Note: the PDK is modified. The flow below ran on ASAP7 with modified .lib files, in which the cells' delays, pin capacitances and power were randomly rescaled. The results are therefore not those of the original ASAP7. The other PDK files (.lef, .gds, wire RC) are unchanged.

`config.mk`:
```
export PLATFORM = asap7
export DESIGN_NAME = gpmc_bram_capture_writer
export DESIGN_NICKNAME = d
export VERILOG_FILES = /design/src/rtl/gpmc_bram_capture_writer.sv
export SDC_FILE = /design/constraint.sdc
export NUM_CORES = 1
export LEC_CHECK = 0
export BUFFER_PORTS_ARGS = -buffer_cell BUFx2_ASAP7_75t_R
export CAP_MARGIN = 20
export CORE_MARGIN = 1
export CORE_UTILIZATION = 45
export CORNER = TC
export DETAILED_ROUTE_END_ITERATION = 6
export GPL_TIMING_DRIVEN = 0
export PLACE_DENSITY_LB_ADDON = 0.05
export SLEW_MARGIN = 20
export SYNTH_ARGS = -nofsm -noshare
export SYNTH_HDL_FRONTEND = slang
export SYNTH_SLANG_ARGS = --single-unit
export TC_NLDM_LIB_FILES = /design/modified/asap7sc7p5t_AO_RVT_TT_nldm_211120.lib /design/modified/asap7sc7p5t_INVBUF_RVT_TT_nldm_220122.lib /design/modified/asap7sc7p5t_OA_RVT_TT_nldm_211120.lib /design/modified/asap7sc7p5t_SIMPLE_RVT_TT_nldm_211120.lib /design/modified/asap7sc7p5t_SEQ_RVT_TT_nldm_220123.lib
```
`constraint.sdc`:
```
# times in ps, capacitances in fF
create_clock -name CLK -period 770 [get_ports CLK]
set_clock_uncertainty 5 [all_clocks]
set_input_delay 115.5 -clock CLK [delete_from_list [all_inputs] [get_ports CLK]]
set_output_delay 115.5 -clock CLK [all_outputs]
set_load 1 [all_outputs]
```
`src/rtl/gpmc_bram_capture_writer.sv`:
```
// gpmc_bram_capture_writer: streams valid/ready samples into BRAM port B from address 0, one-shot or ring (CAPTURE_WRAP_EN).
module gpmc_bram_capture_writer #(
  parameter int ADDR_W  = 11,
  parameter int DATA_W  = 16,
  parameter int CAP_LEN = 2048
) (
  input  logic              CLK,
  input  logic              RST,
  input  logic              s_valid,
  input  logic [DATA_W-1:0] s_data,
  output logic              s_ready,
  input  logic              arm,
  input  logic              stop,
  output logic              b_ena,
  output logic              b_wr,
  output logic [ADDR_W-1:0] b_addr,
  output logic [DATA_W-1:0] b_din,
  output logic              busy,
  output logic              done,
  output logic [ADDR_W:0]   word_count,
  output logic              wrapped
);
  typedef enum logic [1:0] {IDLE, CAPTURE, DONE} state_t;
  state_t state, state_nxt;
  logic [ADDR_W-1:0] wr_ptr;
  logic [ADDR_W:0] count_nxt;
  logic accept, start, last, wrap_nxt;
  assign s_ready = state == CAPTURE;
  assign busy = s_ready;
  assign done = state == DONE;
  assign b_wr = b_ena;
  assign accept = s_valid && s_ready;
  assign start = arm && state != CAPTURE;
`ifdef CAPTURE_WRAP_EN
  localparam logic [ADDR_W:0] DEPTH = {1'b1, {ADDR_W{1'b0}}};
  assign count_nxt = word_count == DEPTH ? word_count : word_count + 1'b1;
  assign last = 1'b0;
  // a write landing on address 0 after at least one word means the ring has wrapped
  assign wrap_nxt = wrapped || (wr_ptr == '0 && word_count != '0);
`else
  localparam logic [ADDR_W:0] CAP = (ADDR_W+1)'(CAP_LEN);
  assign count_nxt = word_count + 1'b1;
  assign last = accept && count_nxt == CAP;
  assign wrap_nxt = 1'b0;
`endif
  always_comb begin
    state_nxt = start ? CAPTURE : (s_ready && (stop || last)) ? DONE : state;
  end
  always_ff @(posedge CLK or posedge RST) begin
    if (RST) begin
      state <= IDLE;
      b_ena <= 1'b0;
      b_addr <= '0;
      b_din <= '0;
      wr_ptr <= '0;
      word_count <= '0;
      wrapped <= 1'b0;
    end else begin
      state <= state_nxt;
      b_ena <= accept;
      if (start) begin
        wr_ptr <= '0;
        word_count <= '0;
        wrapped <= 1'b0;
      end else if (accept) begin
        b_addr <= wr_ptr;
        b_din <= s_data;
        wr_ptr <= wr_ptr + 1'b1;
        word_count <= count_nxt;
        wrapped <= wrap_nxt;
      end
    end
  end
endmodule

```
`asap7_excerpts/config.mk`:
```
# From asap7/config.mk (excerpt)
# The design's config.mk overrides what is set with ?=.
export DONT_USE_CELLS          = *x1p*_ASAP7* *xp*_ASAP7*
export DONT_USE_CELLS          += SDF* ICG*
export IO_PLACER_H             ?= M4
export IO_PLACER_V             ?= M5
export MIN_ROUTING_LAYER       ?= M2
export MIN_CLK_ROUTING_LAYER   ?= M4
export MAX_ROUTING_LAYER       ?= M7
```
`asap7_excerpts/tech.lef`:
```
# From asap7/lef/asap7_tech_1x_201209.lef (excerpt)
LAYER M2
  TYPE ROUTING ;
  DIRECTION HORIZONTAL ;
  WIDTH 0.018 ;
  PITCH 0.045 0.036 ;
END M2
LAYER M3
  TYPE ROUTING ;
  DIRECTION VERTICAL ;
  PITCH 0.036 ;
  WIDTH 0.018 ;
END M3
LAYER M4
  TYPE ROUTING ;
  DIRECTION HORIZONTAL ;
  PITCH 0.048 ;
  WIDTH 0.024 ;
END M4
LAYER M5
  TYPE ROUTING ;
  DIRECTION VERTICAL ;
  PITCH 0.048 ;
  WIDTH 0.024 ;
END M5
LAYER M6
  TYPE ROUTING ;
  DIRECTION HORIZONTAL ;
  PITCH 0.064 ;
  WIDTH 0.032 ;
END M6
LAYER M7
  TYPE ROUTING ;
  DIRECTION VERTICAL ;
  PITCH 0.064 ;
  WIDTH 0.032 ;
  TYPE ROUTING ;
  DIRECTION VERTICAL ;
END M7
# From asap7/lef/asap7sc7p5t_28_R_1x_220121a.lef (excerpt)
SITE asap7sc7p5t
  CLASS CORE ;
  SIZE 0.054 BY 0.270 ;
END asap7sc7p5t
```
`asap7_excerpts/setRC.tcl`:
```
# From asap7/setRC.tcl (excerpt)
# kohm/um and fF/um, for estimates until the routed wires are extracted.
set_layer_rc -layer M2 -resistance 4.62311E-02 -capacitance 1.84542E-01
set_layer_rc -layer M3 -resistance 3.63251E-02 -capacitance 1.53955E-01
set_layer_rc -layer M4 -resistance 2.03083E-02 -capacitance 1.89434E-01
set_layer_rc -layer M5 -resistance 1.93005E-02 -capacitance 1.71593E-01
set_layer_rc -layer M6 -resistance 1.18619E-02 -capacitance 1.76146E-01
set_layer_rc -layer M7 -resistance 1.25311E-02 -capacitance 1.47030E-01
set_wire_rc -signal -resistance 3.23151E-02 -capacitance 1.73323E-01
set_wire_rc -clock -resistance 5.13971E-02 -capacitance 1.44549E-01
```
`asap7_excerpts/modified/cells.lib`:
```
/* modified .lib (not the original values) */
/* Excerpt of the modified library that the flow read. Cells: for some kinds of gate, the type with
   the most total area after synthesis of the first run. It also covers part of the worst setup path
   after layout of the first run. Delay tables are given for some arcs of that path, cut to the rows
   and columns near its slews and loads. The other tables are samples, cut to their first index
   points. All files have the units and conditions of the first. Other cells, attributes and tables
   are omitted. */
/* /design/modified/asap7sc7p5t_AO_RVT_TT_nldm_211120.lib (modified) */
library (asap7sc7p5t_AO_RVT_TT_nldm_211120) {
  delay_model : table_lookup;
  capacitive_load_unit (1,ff);
  leakage_power_unit : "1pW";
  time_unit : "1ps";
  voltage_unit : "1V";
  nom_voltage : 0.7;
  lu_table_template (delay_template_7x7_x1) {
    variable_1 : input_net_transition;
    variable_2 : total_output_net_capacitance;
  }
  cell (AO21x1_ASAP7_75t_R) {
    area : 0.08748;
    leakage_power () {
      value : 99.4931;
    }
    pin (Y) {
      direction : output;
      function : "(A1 * A2) + (B)";
      max_capacitance : 46.08;
      timing () {
        related_pin : "A1";
        timing_sense : positive_unate;
        timing_type : combinational;
        cell_rise (delay_template_7x7_x1) {
          index_1 ("5, 10, 20");
          index_2 ("0.72, 1.44");
          values ( \
            "15.8188, 18.9236", \
            "16.8699, 19.9732", \
            "18.8007, 21.9073" \
          );
        }
      }
    }
    pin (A1) {
      direction : input;
      capacitance : 0.45038;
    }
    pin (A2) {
      direction : input;
      capacitance : 0.461716;
    }
    pin (B) {
      direction : input;
      capacitance : 0.462297;
    }
  }
}
/* /design/modified/asap7sc7p5t_INVBUF_RVT_TT_nldm_220122.lib (modified) */
library (asap7sc7p5t_INVBUF_RVT_TT_nldm_211120) {
  lu_table_template (delay_template_7x7_x1) {
    variable_1 : input_net_transition;
    variable_2 : total_output_net_capacitance;
  }
  power_lut_template (power_template_7x7_x1) {
    variable_1 : input_transition_time;
    variable_2 : total_output_net_capacitance;
  }
  cell (BUFx2_ASAP7_75t_R) {
    area : 0.0729;
    leakage_power () {
      value : 103.684;
    }
    pin (Y) {
      direction : output;
      function : "A";
      max_capacitance : 92.16;
      timing () {
        related_pin : "A";
        timing_sense : positive_unate;
        timing_type : combinational;
        cell_rise (delay_template_7x7_x1) {
          index_1 ("5, 10, 20, 40");
          index_2 ("1.44, 2.88");
          values ( \
            "21.4239, 25.6184", \
            "23.6727, 27.7791", \
            "27.7596, 31.8938", \
            "34.5364, 38.8" \
          );
        }
      }
      internal_power () {
        related_pin : "A";
        rise_power (power_template_7x7_x1) {
          index_1 ("5, 10");
          index_2 ("1.44, 2.88, 5.76");
          values ( \
            "0.307614, 0.322324, 0.335608", \
            "0.301162, 0.314651, 0.329694" \
          );
        }
      }
    }
    pin (A) {
      direction : input;
      capacitance : 0.379338;
    }
  }
  cell (INVx1_ASAP7_75t_R) {
    area : 0.04374;
    leakage_power () {
      value : 19.4403;
    }
    pin (Y) {
      direction : output;
      function : "!A";
      max_capacitance : 46.08;
      timing () {
        related_pin : "A";
        timing_sense : negative_unate;
        timing_type : combinational;
        cell_rise (delay_template_7x7_x1) {
          index_1 ("20, 40, 80, 160");
          index_2 ("0.72, 1.44");
          values ( \
            "10.5498, 13.8944", \
            "14.2778, 18.8357", \
            "19.1863, 25.5922", \
            "25.9943, 34.8573" \
          );
        }
      }
    }
    pin (A) {
      direction : input;
      capacitance : 0.42775;
    }
  }
}
/* /design/modified/asap7sc7p5t_OA_RVT_TT_nldm_211120.lib (modified) */
library (asap7sc7p5t_OA_RVT_TT_nldm_211120) {
  lu_table_template (delay_template_7x7_x1) {
    variable_1 : input_net_transition;
    variable_2 : total_output_net_capacitance;
  }
  power_lut_template (power_template_7x7_x1) {
    variable_1 : input_transition_time;
    variable_2 : total_output_net_capacitance;
  }
  cell (OA21x2_ASAP7_75t_R) {
    area : 0.10206;
    leakage_power () {
      value : 113.806;
    }
    pin (Y) {
      direction : output;
      function : "(A1 * B) + (A2 * B)";
      max_capacitance : 92.16;
      timing () {
        related_pin : "A1";
        timing_sense : positive_unate;
        timing_type : combinational;
        cell_rise (delay_template_7x7_x1) {
          index_1 ("5, 10");
          index_2 ("1.44, 2.88, 5.76");
          values ( \
            "26.9247, 31.6323, 39.803", \
            "28.866, 33.5704, 41.7311" \
          );
        }
      }
      internal_power () {
        related_pin : "B";
        when : "(!A1 * A2)";
        rise_power (power_template_7x7_x1) {
          index_1 ("5, 10, 20");
          index_2 ("1.44, 2.88, 5.76");
          values ( \
            "0.276328, 0.289681, 0.303229", \
            "0.270437, 0.283387, 0.297282", \
            "0.263779, 0.269775, 0.284865" \
          );
        }
      }
    }
    pin (A1) {
      direction : input;
      capacitance : 0.388279;
    }
    pin (A2) {
      direction : input;
      capacitance : 0.409424;
    }
    pin (B) {
      direction : input;
      capacitance : 0.400858;
    }
  }
}
/* /design/modified/asap7sc7p5t_SIMPLE_RVT_TT_nldm_211120.lib (modified) */
library (asap7sc7p5t_SIMPLE_RVT_TT_nldm_211120) {
  lu_table_template (delay_template_7x7_x1) {
    variable_1 : input_net_transition;
    variable_2 : total_output_net_capacitance;
  }
  cell (AND2x2_ASAP7_75t_R) {
    area : 0.08748;
    pin (Y) {
      direction : output;
      function : "(A * B)";
      max_capacitance : 92.16;
      timing () {
        related_pin : "B";
        timing_sense : positive_unate;
        timing_type : combinational;
        cell_rise (delay_template_7x7_x1) {
          index_1 ("10, 20, 40, 80");
          index_2 ("1.44, 2.88");
          values ( \
            "27.3546, 32.0416", \
            "31.3171, 35.9696", \
            "37.9413, 42.7075", \
            "46.7029, 51.521" \
          );
        }
      }
    }
    pin (A) {
      direction : input;
      capacitance : 0.401161;
    }
    pin (B) {
      direction : input;
      capacitance : 0.436847;
    }
  }
  cell (AND3x1_ASAP7_75t_R) {
    area : 0.08748;
    leakage_power () {
      value : 45.342;
    }
    pin (Y) {
      direction : output;
      function : "(A * B * C)";
      max_capacitance : 46.08;
    }
    pin (A) {
      direction : input;
      capacitance : 0.489497;
    }
    pin (B) {
      direction : input;
      capacitance : 0.459002;
    }
    pin (C) {
      direction : input;
      capacitance : 0.458401;
    }
  }
  cell (NAND2x1_ASAP7_75t_R) {
    area : 0.08748;
    leakage_power () {
      value : 38.3189;
    }
    pin (Y) {
      direction : output;
      function : "(!A) + (!B)";
      max_capacitance : 46.08;
      timing () {
        related_pin : "A";
        timing_sense : negative_unate;
        timing_type : combinational;
        cell_rise (delay_template_7x7_x1) {
          index_1 ("5, 10");
          index_2 ("0.72, 1.44");
          values ( \
            "9.96202, 12.8076", \
            "11.6088, 14.5478" \
          );
        }
      }
    }
    pin (A) {
      direction : input;
      capacitance : 0.821852;
    }
    pin (B) {
      direction : input;
      capacitance : 0.821975;
    }
  }
  cell (NOR2x1_ASAP7_75t_R) {
    area : 0.08748;
    leakage_power () {
      value : 62.3677;
    }
    pin (Y) {
      direction : output;
      function : "(!A * !B)";
      max_capacitance : 46.08;
      timing () {
        related_pin : "A";
        timing_sense : negative_unate;
        timing_type : combinational;
        cell_rise (delay_template_7x7_x1) {
          index_1 ("5, 10, 20");
          index_2 ("0.72, 1.44, 2.88");
          values ( \
            "15.5735, 20.2814, 29.5559", \
            "18.0966, 22.8416, 32.1643", \
            "22.1024, 27.3824, 36.7552" \
          );
        }
      }
    }
    pin (A) {
      direction : input;
      capacitance : 0.86117;
    }
    pin (B) {
      direction : input;
      capacitance : 0.874775;
    }
  }
  cell (OR2x2_ASAP7_75t_R) {
    area : 0.08748;
    leakage_power () {
      value : 118.647;
    }
    pin (Y) {
      direction : output;
      function : "(A) + (B)";
      max_capacitance : 92.16;
      timing () {
        related_pin : "A";
        timing_sense : positive_unate;
        timing_type : combinational;
        cell_rise (delay_template_7x7_x1) {
          index_1 ("5, 10, 20");
          index_2 ("1.44, 2.88");
          values ( \
            "17.3818, 20.5512", \
            "19.0391, 22.2236", \
            "22.2026, 25.3459" \
          );
        }
      }
    }
    pin (A) {
      direction : input;
      capacitance : 0.450978;
    }
    pin (B) {
      direction : input;
      capacitance : 0.46348;
    }
  }
  cell (TIEHIx1_ASAP7_75t_R) {
    area : 0.04374;
    leakage_power () {
      value : 0.359502;
    }
    pin (H) {
      direction : output;
      function : "1";
    }
  }
  cell (XOR2x2_ASAP7_75t_R) {
    area : 0.16038;
    leakage_power () {
      value : 143.577;
    }
    pin (Y) {
      direction : output;
      function : "(A * !B) + (!A * B)";
      max_capacitance : 92.16;
      timing () {
        related_pin : "A";
        timing_sense : positive_unate;
        timing_type : combinational;
        when : "!B";
        cell_rise (delay_template_7x7_x1) {
          index_1 ("5, 10, 20");
          index_2 ("1.44, 2.88");
          values ( \
            "35.8358, 41.9134", \
            "37.7125, 43.7859", \
            "41.1922, 47.2373" \
          );
        }
      }
    }
    pin (A) {
      direction : input;
      capacitance : 0.653794;
    }
    pin (B) {
      direction : input;
      capacitance : 0.690142;
    }
  }
}
/* /design/modified/asap7sc7p5t_SEQ_RVT_TT_nldm_220123.lib (modified) */
library (asap7sc7p5t_SEQ_RVT_TT_nldm_220123) {
  lu_table_template (delay_template_7x7) {
    variable_1 : input_net_transition;
    variable_2 : total_output_net_capacitance;
  }
  power_lut_template (passive_power_template_7x1) {
    variable_1 : input_transition_time;
  }
  cell (DFFASRHQNx1_ASAP7_75t_R) {
    area : 0.37908;
    leakage_power () {
      value : 106.765;
    }
    pin (QN) {
      direction : output;
      function : "IQN";
      max_capacitance : 46.08;
      timing () {
        related_pin : "CLK";
        timing_sense : non_unate;
        timing_type : rising_edge;
        cell_fall (delay_template_7x7) {
          index_1 ("40, 80, 160");
          index_2 ("1.44, 2.88");
          values ( \
            "83.3471, 94.3484", \
            "93.2911, 104.296", \
            "106.87, 117.859" \
          );
        }
      }
    }
    pin (CLK) {
      direction : input;
      capacitance : 0.328658;
      internal_power () {
        when : "(!D * !RESETN * !SETN * !QN)";
        rise_power (passive_power_template_7x1) {
          index_1 ("5, 10, 20");
          values ( \
            "0.296386, 0.29316, 0.287743" \
          );
        }
      }
    }
    pin (D) {
      direction : input;
      capacitance : 0.398792;
    }
    pin (RESETN) {
      direction : input;
      capacitance : 0.525251;
    }
    pin (SETN) {
      direction : input;
      capacitance : 0.766409;
    }
    ff (IQN,IQNN) {
      clear : "!SETN";
      clocked_on : "CLK";
      next_state : "!D";
      preset : "!RESETN";
    }
  }
}
```
# results with the modified .lib
# Word level (Yosys, flattened, before mapping)
# Cells that the tools add are included.
totals:
  register_bits: 54
  in_bits: 21
  out_inout_bits: 45
  wordCells: 30
op_classes:
  n_addsub: 2
  n_eq_ne: 4
  mux: 8
  bitwise_logic: 1
  n_reduce_logical: 8
ops:
  columns: ["operator", "count"]
  rows:
  - ["$mux 12", 2]
  - ["$mux 11", 2]
  - ["$add 12x1->12 const B", 1]
  - ["$eq 12x12->1 const B", 1]
  - ["$add 11x1->11 const B", 1]
  - ["$logic_and 1x1->1", 4]
  - ["$mux 2", 2]
  - ["$reduce_bool 2->1", 2]
  - ["$eq 2x1->1 const B", 1]
  - ["$eq 2x2->1 const B", 1]
  - ["$mux 1", 2]
  - ["$ne 2x1->1 const B", 1]
  - ["$reduce_and 2->1", 1]
  - ["$logic_or 1x1->1", 1]
  - ["$not 1->1", 1]

# Depth between registers and ports, before layout
# Gate-level depths: netlist of the first run.
logic_depth:
  depth_word: 7
  mapped_depth: 7
  mapped_depth_nobuf: 6

# Worst setup path before layout of the first run
# No wires, ideal clock.
synth_timing:
  path_kind: "input to register"
  from: "input s_valid"
  to: "register wr_ptr[5]"
  setup_ps: 22.8
  arrival_time_ps: 318.6
  required_ps: 742.2
  setup_slack_ps: 423.6
  stages: 5
  n_path_buf: 0
  cell_sequence: "INVx1 > OR5x1 > OR4x1 > XOR2x2 > AND2x4"
synth_via:
  elab_chain_cells: 2
synth_rtl:
  columns: ["element", "line", "text"]
  rows:
  - ["start: declaration", "9", "input logic s_valid,"]
  - ["$logic_and 1x1->1", "32", "assign accept = s_valid && s_ready;"]
  - ["$reduce_bool 2->1 (no line)", null, null]
  - ["end signal: assignment", "68", "wr_ptr <= wr_ptr + 1'b1;"]
  - ["end: declaration", "25", "logic [ADDR_W-1:0] wr_ptr;"]
# Every way passes these cells.
# A chain may end at the register's enable or synchronous reset.

# Final worst setup path of the first run
layout_timing:
  from: "register state[0]"
  to: "output s_ready"
layout_via:
  elab_chain_cells: 1
layout_rtl:
  columns: ["element", "line", "text"]
  rows:
  - ["start: declaration", "24", "state_t state, state_nxt;"]
  - ["start signal: assignment", "59", "state <= state_nxt;"]
  - ["$eq 2x1->1", "28", "assign s_ready = state == CAPTURE;"]
  - ["end: declaration", "11", "output logic s_ready,"]
# Every way passes these cells.

# Use of the excerpt's cells after synthesis of the first run
synth_cell_usage:
  columns: ["cell_type", "count", "total_area_um2"]
  rows:
  - ["DFFASRHQNx1", 53, 20.091]
  - ["OA21x2", 32, 3.266]
  - ["BUFx2", 38, 2.770]
  - ["INVx1", 45, 1.968]
  - ["OR2x2", 20, 1.750]
  - ["NAND2x1", 14, 1.225]
  - ["AND3x1", 12, 1.050]
  - ["AO21x1", 10, 0.875]
  - ["AND2x2", 8, 0.700]
  - ["XOR2x2", 3, 0.481]
  - ["NOR2x1", 3, 0.262]
  - ["TIEHIx1", 1, 0.044]
  - ["other types (14)", 42, 4.476]
  - ["total", 281, 38.958]

# Cell delays on the worst setup path of the routed design of the first run
# With extracted wires. A load is pins plus wire; the timer also models wire resistance, so a delay can differ from the table's value at that load.
layout_launch:
  path_kind: "register to output"
  launch_clk_at_ps: 65.4
layout_arcs:
  columns: ["cell_type", "arc", "edges", "wire_delay_in_ps", "input_transition_ps", "fanout", "load_fF", "arc_delay_ps", "out_arrival_ps"]
  rows:
  - ["DFFASRHQNx1", "CLK -> QN", "rise -> fall", 0.0, 44.3, 5, 2.87, 95.2, 160.5]
  - ["INVx1", "A -> Y", "fall -> rise", 0.4, 46.4, 2, 1.16, 18.0, 178.9]
  - ["AND2x2", "B -> Y", "rise -> rise", 0.1, 20.3, 3, 1.98, 33.1, 212.1]
  - ["BUFx2", "A -> Y", "rise -> rise", 0.2, 19.3, 1, 0.47, 24.7, 236.9]
  - ["BUFx2", "A -> Y", "rise -> rise", 0.0, 8.4, 1, 1.18, 22.2, 259.2]
layout_path_end:
  arrival_time_ps: 259.3
  required_ps: 649.5
  setup_slack_ps: 390.2

# results with the modified .lib
==> run_results.csv, run 1 <==
group,metric,value,unit
hold_path,hp-class,"in2async",
sta,fmax,2630,MHz
power,max-vdd-ir-drop,1.93,mV
logic_synthesis,netlist_area,39.0,µm²
run,cap_violations,0,
clock_tree,path_clk_slew,46,ps
sta,slew_headroom,0.777,
run_status,status,"finished, final reports clean",
sta,hold_viol,0,
sta,period_minus_slack,380,ps
setup_path,start_kind,"register",
grt,grt_max_degree,32,
sta,rsz0062_at_grt,"false",
clock_tree,clk_latency,66,ps
final_layout,seq_area,20.1,µm²
clock_tree,cts_setup_buffers,0,
detailed_routing,antenna_left,0,
clock_tree,clock_sink_count,53,
floorplanning,fp.coreArea,84.8,µm²
floorplanning,rows,34,
sta,post-route-period-util,0.493,
placement,gp_congestion,0.530,
final_layout,nets,426,
setup_path,worstPathRequired,650,ps
detailed_routing,vias,2702,
clock_tree,h-tree-depth,2,
final_layout,fillers,531,
setup_path,cp_max_fo,5,
grt,grt_pass1_vias,2496,
logic_synthesis,ys_seq_elements,53,
sta,setup_violations,0,
sta,final.setup.tns,0,ps
final_layout,diodes,0,
detailed_routing,viasPerCell,5.70,
floorplanning,pin_count,66,
clock_tree,root_buffer,"BUFx2",
power,finalPower,373,µW
clock_tree,cts-resized-gates,0,
final_layout,layout_common_cells,"BUFx2, DFFASRHQNx1, TIEHIx1",
clock_tree,tritoncts,"done",
floorplanning,start_util,0.460,
detailed_routing,routedWlPerCell,1.46,µm
floorplanning,die_area,128,µm²
detailed_routing,dr.pass1.iters,2,
logic_synthesis,yosysWarnings,1,
grt,grt_usage,0.0689,
clock_tree,cts_buffers,5,
logic_synthesis,synth_ff_type,"DFFASRHQNx1",
logic_synthesis,postSynthCellCount,281,
detailed_routing,routed_wl,691,µm
power,power_density,7620,nW/µm²
setup_path,critical_path_class,"reg2out",
placement,place_hpwl,520,µm
logic_synthesis,synth_cell_type_count,26,
grt,grt_pass1_wl,1130,µm
logic_synthesis,ys_seq_area_frac,0.516,
final_layout,layout-drive-gt1-share,0.451,
placement,dp_slack,393,ps
placement,port_buffers,64,
grt,overflow,0,
floorplanning,die_h,11.3,µm
final_layout,layout.cells.most_common,"BUFx2",
logic_synthesis,synthArstFlopShare,1.00,
clock_tree,cts.path.max_buffers,2,
power,leakage,20.7,nW
detailed_routing,remaining_drc_errors,0,
setup_path,endpoint_kind,"primary output",
sta,worst_pin_slew,71.3,ps
sta,fin_ws,390,ps
floorplanning,die_w,11.3,µm
final_layout,multiInputGateArea,13.5,µm²
setup_path,arrival,259,ps
final_layout,area_growth_syn_to_layout,25.5,%
clock_tree,cts_hold_buf,0,
logic_synthesis,avgSynthCellArea,0.139,µm²
detailed_routing,drt-initial-drc-count,39,
sta,maxSlewViolCount,0,
## area by class of cell
class                           count  area share
Timing Repair Buffer               65       0.102
Multi-Input combinational cell    138       0.276
Buffer                             42      0.0662
Clock inverter                      1     0.00149
Tie cell                           54      0.0483
Tap cell                           68      0.0405
Clock buffer                        7      0.0125
Inverter                           46      0.0417
Sequential cell                    53       0.411
## report_power, final
group | switching [mW] | internal (mW) | total (mW)
combinational | 0.0559 | 0.146 | 0.201
sequential | 0.0104 | 0.119 | 0.129
clock | 0.0197 | 0.0223 | 0.0419
## layer usage
| layer | routed length (µm) | part of all wire | up-vias | global-route usage |
|---|---|---|---|---|
| M4 | 78 | 0.11 | 37 | 0.0254 |
| M1 | - | - | 1049 | - |
| M6 | 0 | 0 | 0 | 0 |
| M7 | 0 | 0 | - | 0 |
| M3 | 310 | 0.45 | 138 | 0.129 |
| M2 | 271 | 0.39 | 1478 | 0.163 |
| M5 | 31 | 0.045 | 0 | 0.0247 |
## worst max-delay path, cell delays in order, from the launching register on
cell,delay (ps)
DFFASRHQNx1,95
INVx1,18
AND2x2,33
BUFx2,25
BUFx2,22
## state kept, by name, indices dropped and copies added, names as in the netlist
name        count
b_din          16
wr_ptr         11
b_ena           1
state           2
b_addr         11
word_count     12
## Yosys cell counts (8+ instances only)
cell type	number	area (µm²)
AND2x2	8	0.700
AND3x1	12	1.05
AO21x1	10	0.875
BUFx2	38	2.77
DFFASRHQNx1	53	20.1
INVx1	45	1.97
NAND2x1	14	1.22
OA21x2	32	3.27
OAI21x1	12	1.40
OR2x2	20	1.75
OR3x1	9	0.787
## cell families (layout without fill, tap and decap cells)
kind of cell              after synthesis  after routing  synth area share
other                                   2             54           0.00225
buffers and inverters                  88            161             0.135
and+or+nand+nor                        79             79             0.186
DFF                                    53             53             0.516
AOI/OAI and AO/OA                      56             56             0.148
xor gates and xnor gates                3              3            0.0124
## path summary, 6_finish.rpt
path	start	to	slack (ps)	depth (start not counted)
min in group CLK	arm	state[1]	49	2
worst min-delay path	RST	b_din[5]	43	2
worst max register to register	state[0]	wr_ptr[5]	440	4
worst min register to register	b_addr[0]	b_addr[0]	56	1
max in group asynchronous	RST	wr_ptr[2]	635	3
worst max-delay path	state[0]	s_ready	390	4
## through the flow
step                area (µm²)  cells   util  hold WS [ps]
detailed placement        48.2    466  0.569          58.8
global placement          47.9    465  0.565          60.7
CTS                       48.9    474  0.577          42.1
finish                    48.9    474  0.577          43.3
global route              48.9    474  0.577          38.5
floorplan                 41.2    333      -          56.6
(Power assumes the default switching activity.)
==> run 2, diff against run 1 <==
Settings changed: ABC_AREA set to 1.
Clock period 770 ps to 304 ps, I/O delays scaled along.
# results with the modified .lib
==> run 2 against run 1 <==
  * Sequential share of layout area shrank 4.1 points
  * Count of clock-buffer cells in the layout shrank 2
  * Area after synthesis grew 5.9%
  * Non-clock buffer count grew 22
  * Critical path type is now reg2reg
==> run_results.csv, run 2 <==
group,metric,value,unit
sta,rsz0062_at_grt,"false",
power,p_int,678,µW
logic_synthesis,synthSimpleGateAreaFrac,0.232,
setup_path,arrival,332,ps
logic_synthesis,synth_area_leaders,"DFFASRHQNx1, NAND2x1, INVx1, AO21x1, AND2x2",
power,finalPower,907,µW
sta,setup_violations,0,
logic_synthesis,synth_ff_type,"DFFASRHQNx1",
grt,grt_pass1_vias,2923,
setup_path,worstPathCellList,"BUFx6f -> NAND2x2 -> BUFx6f -> AND2x4 -> INVx2 -> BUFx4f -> AND3x2",
sta,hold_viol,0,
placement,port_buffers,64,
setup_path,r2r_end,"wr_ptr[6]",
final_layout,largest-register,"b_din",
setup_path,cp_max_fo,10,
detailed_routing,viasPerCell,5.44,
logic_synthesis,synth_comb_area_leader,"simple AND/OR/NAND/NOR gates",
detailed_routing,wl_m2,297,µm
final_layout,area_growth_syn_to_layout,31.5,%
clock_tree,path_clk_slew,49,ps
placement,gp_congestion,0.522,
setup_path,worstPathRequired,345,ps
logic_synthesis,synthArstFlopShare,1.00,
grt,grt_pass1_wl,1260,µm
logic_synthesis,synth_compound_area_frac,0.136,
floorplanning,start_util,0.460,
floorplanning,rows,35,
final_layout,largest_reg_flops,16,
sta,fmax,3430,MHz
logic_synthesis,ys_seq_elements,53,
hold_path,hp-class,"in2reg",
floorplanning,pin_count,66,
hold_path,hold_depth,4,
detailed_routing,vias,2947,
logic_synthesis,synth_cell_type_count,31,
hold_path,whs_endpoint,"word_count[4]",
final_layout,nets,492,
clock_tree,root_buffer,"BUFx2",
logic_synthesis,netlist_area,41.3,µm²
logic_synthesis,synth_fa_ha_area_frac,0,
logic_synthesis,yosysWarnings,1,
placement,place_hpwl,554,µm
detailed_routing,m3WireLength,390,µm
sta,worst_pin_slew,163,ps
setup_path,r2r_slack,13,ps
setup_path,critical_path_class,"reg2reg",
clock_tree,clock_sink_count,53,
detailed_routing,wl_m4,45,µm
power,seq_power_share,0.341,
final_layout,layout-drive-gt1-share,0.428,
logic_synthesis,ys_seq_area_frac,0.487,
clock_tree,tritoncts,"done",
power,leakage,22.4,nW
setup_path,slowest_delay,86,ps
clock_tree,clk_latency,67,ps
detailed_routing,routed_wl,765,µm
logic_synthesis,postSynthCellCount,309,
grt,grt_usage,0.0707,
final_layout,top_regs,"b_din (16), word_count (12)",
floorplanning,die_h,11.6,µm
clock_tree,h-tree-depth,2,
detailed_routing,remaining_drc_errors,0,
power,p_clk_frac,0.099,
sta,final.setup.tns,0,ps
power,max-vdd-ir-drop,4.93,mV
sta,post-route-period-util,0.958,
detailed_routing,routedWlPerCell,1.41,µm
logic_synthesis,avgSynthCellArea,0.134,µm²
final_layout,layout_common_cells,"BUFx2, INVx1, DFFASRHQNx1, TIEHIx1, NAND2x1",
logic_synthesis,synth_commonest_cells,"INVx1, DFFASRHQNx1, NAND2x1, AO21x1",
power,p_comb_frac,0.559,
power,netSwitchingFraction,0.253,
grt,overflow,0,
sta,holdWs,9.40,ps
logic_synthesis,synth_top_area_share,0.487,
floorplanning,die_area,134,µm²
logic_synthesis,synth_xor_area_frac,0,
clock_tree,cts.path.max_buffers,2,
final_layout,fillers,522,
logic_synthesis,synth.most_common_cell,"INVx1",
detailed_routing,antenna_left,0,
final_layout,final_util,0.605,
final_layout,diodes,0,
logic_synthesis,synth_top_area_cell,"DFFASRHQNx1",
setup_path,start_kind,"register",
power,switchingPower,229,µW
floorplanning,fp.coreArea,89.8,µm²
run_status,status,"finished, final reports clean",
setup_path,r2r-start,"state[1]",
detailed_routing,drt-initial-drc-count,67,
grt,grt_max_degree,54,
hold_path,worstHoldStart,"arm",
detailed_routing,dr.pass1.iters,4,
sta,maxSlewViolCount,0,
floorplanning,die_w,11.6,µm
setup_path,rr_worst_depth,7,
setup_path,slowest_stage,"DFFASRHQNx1",
clock_tree,cts_buffers,5,
setup_path,endpoint_kind,"register",
sta,period_minus_slack,291,ps
setup_path,crit_top_cell,"BUFx6f",
run,cap_violations,0,
final_layout,layout.cells.most_common,"BUFx2",
power,power_density,16700,nW/µm²
sta,slew_headroom,0.491,
-- run 2: cell count changes in the layout (fill, tap and decap cells not counted), sizes merged, moves of 4 or more --
cell / before / now
OA21: 32 / 12
AND2: 9 / 18
OR3: 9 / 16
AND3: 13 / 5
BUF: 114 / 134
AO32: 0 / 6
OR5: 4 / 0
OR2: 20 / 3
OAI21: 12 / 5
AO21: 10 / 26
NAND2: 14 / 42
NAND3: 0 / 7
INV: 47 / 80
-- run 2: through the flow --
step,std cells,cell area [µm²],worst slack (ps)
after floorplan,361,43.6,43.8
after global placement,495,50.3,21.9
after detailed placement,495,50.3,21.5
after CTS,530,53.1,1.24
after global routing,542,54.3,3.45
final,542,54.3,12.7
-- run 2: what timing repair did --
item	4_1_cts	5_1_grt
resized for setup	3	5
gates cloned	0	0
hold endpoints to repair	66	10
setup buffers	2	3
pin swaps	0	2
endpoints found under the setup margin	2	7
hold buffers	25	10
-- run 2: area by class of cell --
| cell class | instances | area (µm²) | share of cell area |
|---|---|---|---|
| flip-flops and latches | 53 | 20.1 | 0.370 |
| multi-input cells | 151 | 15.2 | 0.281 |
| repair buffers | 104 | 7.96 | 0.147 |
| inverters | 77 | 3.88 | 0.0714 |
| tie cells | 54 | 2.36 | 0.0435 |
| plain buffers | 25 | 2.10 | 0.0387 |
| well taps | 70 | 2.04 | 0.0376 |
| clock buffers | 5 | 0.365 | 0.00671 |
| clock inverters | 3 | 0.262 | 0.00483 |
-- run 2: logic make-up after synthesis --
kind of cell / after synthesis
flops: 53
compound gates: 55
other cells: 2
buf+inv: 103
simple gates: 96
-- run 2: worst max-delay path by stage --
stage	to	startpoint	cells past startpoint	slack [ps]
global placement	b_addr[4]	state[1]	6	22
detailed placement	b_addr[2]	state[1]	6	22
floorplan	wr_ptr[6]	wr_ptr[1]	5	44
CTS	b_addr[4]	state[1]	7	1
finish	wr_ptr[6]	state[1]	7	13
global route	busy	state[1]	4	3
-- run 2: power groups by stage --
| stage | Sequential [mW] | Combinational [mW] | Clock [mW] |
|---|---|---|---|
| finish | 0.310 | 0.507 | 0.0900 |
| global route | 0.315 | 0.532 | 0.0982 |
| detailed placement | 0.320 | 0.457 | 0 |
| global placement | 0.319 | 0.455 | 0 |
| CTS | 0.311 | 0.485 | 0.0928 |
| floorplan | 0.316 | 0.321 | 0 |
-- run 2: worst max-delay path, delay by kind of cell, from the launching register on --
family | cells | cell delay (ps)
buf+inv | 4 | 96
flops | 1 | 86
simple gates | 3 | 81
-- run 2: layer usage --
metal  GRT usage  part of all wire  vias up
M5        0.0209             0.042        0
M3         0.156              0.51      108
M6             0                 0        0
M1             -                 -     1197
M4        0.0235             0.059       43
M2         0.144              0.39     1599
M7             0                 0        -
==> run 3, diff against run 2 <==
Settings changed: CORE_UTILIZATION 45 to 40.
# results with the modified .lib
==> run 3 against run 2 <==
  * Combinational power is 4% higher
  * Wire length is the same
  * Register-to-register slack got worse by 3 ps
  * Count of clock-buffer cells in the layout grew 1
  * Die area is 10% higher
  * Flip-flop and latch count unchanged
  * Final cell count rose by 0.74%
  * Via count grew 0.61%
  * Clock power grew 16%
==> run_results.csv, run 3 (synthesis gave the netlist of run 2 again) <==
group,metric,value,unit
detailed_routing,routed_wl,765,µm
power,leakage,23.3,nW
detailed_routing,dr.pass1.iters,3,
final_layout,diodes,0,
power,max-vdd-ir-drop,6.87,mV
clock_tree,cts.path.max_buffers,2,
clock_tree,clock_sink_count,53,
sta,setup_violations,0,
detailed_routing,vias,2965,
grt,grt_usage,0.0652,
final_layout,largest-register,"b_din",
sta,period_minus_slack,294,ps
setup_path,critical_path_class,"reg2reg",
floorplanning,die_area,148,µm²
placement,place_hpwl,575,µm
hold_path,hp-class,"in2reg",
clock_tree,clk_latency,66,ps
sta,final.setup.tns,0,ps
clock_tree,h-tree-depth,2,
placement,gp_congestion,0.516,
run,cap_violations,0,
sta,hold_viol,0,
grt,grt_pass1_vias,2808,
detailed_routing,viasPerCell,5.43,
placement,port_buffers,64,
detailed_routing,routedWlPerCell,1.40,µm
setup_path,worstPathRequired,349,ps
floorplanning,pin_count,66,
hold_path,whs_endpoint,"b_din[14]",
sta,slew_headroom,0.820,
setup_path,arrival,339,ps
hold_path,worstHoldStart,"s_data[14]",
placement,dpl_cell_area,50.7,µm²
hold_path,hold_depth,3,
run_status,status,"finished, final reports clean",
detailed_routing,antenna_left,0,
sta,fmax,3400,MHz
clock_tree,root_buffer,"BUFx2",
final_layout,layout-drive-gt1-share,0.428,
setup_path,endpoint_kind,"register",
sta,maxSlewViolCount,0,
final_layout,nets,493,
setup_path,start_kind,"register",
setup_path,rr_worst_depth,7,
setup_path,r2r_slack,10,ps
final_layout,top_regs,"b_din (16), word_count (12)",
final_layout,layout.cells.most_common,"BUFx2",
floorplanning,fp.coreArea,101,µm²
sta,post-route-period-util,0.968,
setup_path,startpoint,"state[1]",
detailed_routing,drt-initial-drc-count,36,
clock_tree,tritoncts,"done",
final_layout,area_growth_syn_to_layout,33.2,%
detailed_routing,remaining_drc_errors,0,
floorplanning,rows,37,
clock_tree,path_clk_slew,42,ps
setup_path,r2r-start,"state[1]",
floorplanning,die_w,12.2,µm
sta,worst_pin_slew,57.5,ps
sta,rsz0062_at_grt,"true",
setup_path,r2r_end,"b_addr[4]",
grt,grt_pass1_wl,1260,µm
floorplanning,die_h,12.2,µm
clock_tree,cts_buffers,5,
final_layout,stdcell_area,55.0,µm²
setup_path,cp_max_fo,10,
power,power_density,17100,nW/µm²
floorplanning,start_util,0.409,
final_layout,largest_reg_flops,16,
final_layout,layout_common_cells,"BUFx2, INVx1, DFFASRHQNx1, TIEHIx1, NAND2x1",
grt,grt_max_degree,38,
grt,overflow,0,
run 3: layout make-up:
type                            instances  area (µm²)
Fill cell                             600        45.9
Sequential cell                        53        20.1
Multi-Input combinational cell        151        15.2
Timing Repair Buffer                  104        8.28
Inverter                               77        3.89
Tie cell                               54        2.36
Buffer                                 26        2.30
Tap cell                               74        2.16
Clock buffer                            6       0.569
Clock inverter                          1      0.0729
run 3: how the worst max path moves through the flow:
stage,endpoint,depth (start not counted)
floorplan,wr_ptr[6],5
global placement,b_addr[4],6
detailed placement,b_addr[4],6
CTS,b_addr[4],8
global route,done,5
finish,b_addr[4],7
run 3: power by group:
part	internal (mW)	switching, mW	leakage (nW)	total, mW
clock network	0.0557	0.0487	0.522	0.104
registers	0.288	0.0221	3.13	0.310
logic	0.370	0.155	19.6	0.525
run 3: critical path, cell delays in order, from the launching register on:
cell and delay, ps:
DFFASRHQNx1 95, BUFx6f 36, NAND3x2 27, INVx5 20
BUFx12f 31, NAND2x1 11, OA21x2 30, BUFx3 20
run 3: metal layers:
| metal | routed length (µm) | GRT usage |
|---|---|---|
| M3 | 380 | 0.135 |
| M7 | 0 | 0 |
| M6 | 0 | 0 |
| M4 | 53 | 0.0255 |
| M5 | 32 | 0.0195 |
| M2 | 298 | 0.140 |
run 3: what timing repair did:
item	in CTS	in global routing
endpoints found under the hold margin	35	9
pin swaps	0	1
hold buffers	25	9
resized for setup	4	9
setup endpoints to repair	2	8
setup buffers	2	3
run 3: stage by stage:
| step | std cells | hold slack [ps] | worst slack, ps | util | power [mW] |
|---|---|---|---|---|---|
| global placement | 499 | 65.2 | 20.2 | 0.499 | 0.775 |
| floorplan | 361 | 44.7 | 43.8 | - | 0.637 |
| finish | 546 | 7.42 | 9.72 | 0.545 | 0.939 |
| CTS | 534 | 0.701 | 1.05 | 0.531 | 0.906 |
| global route | 546 | 0.172 | -0.390 | 0.545 | 0.978 |
| detailed placement | 500 | 52.6 | 20.2 | 0.503 | 0.779 |
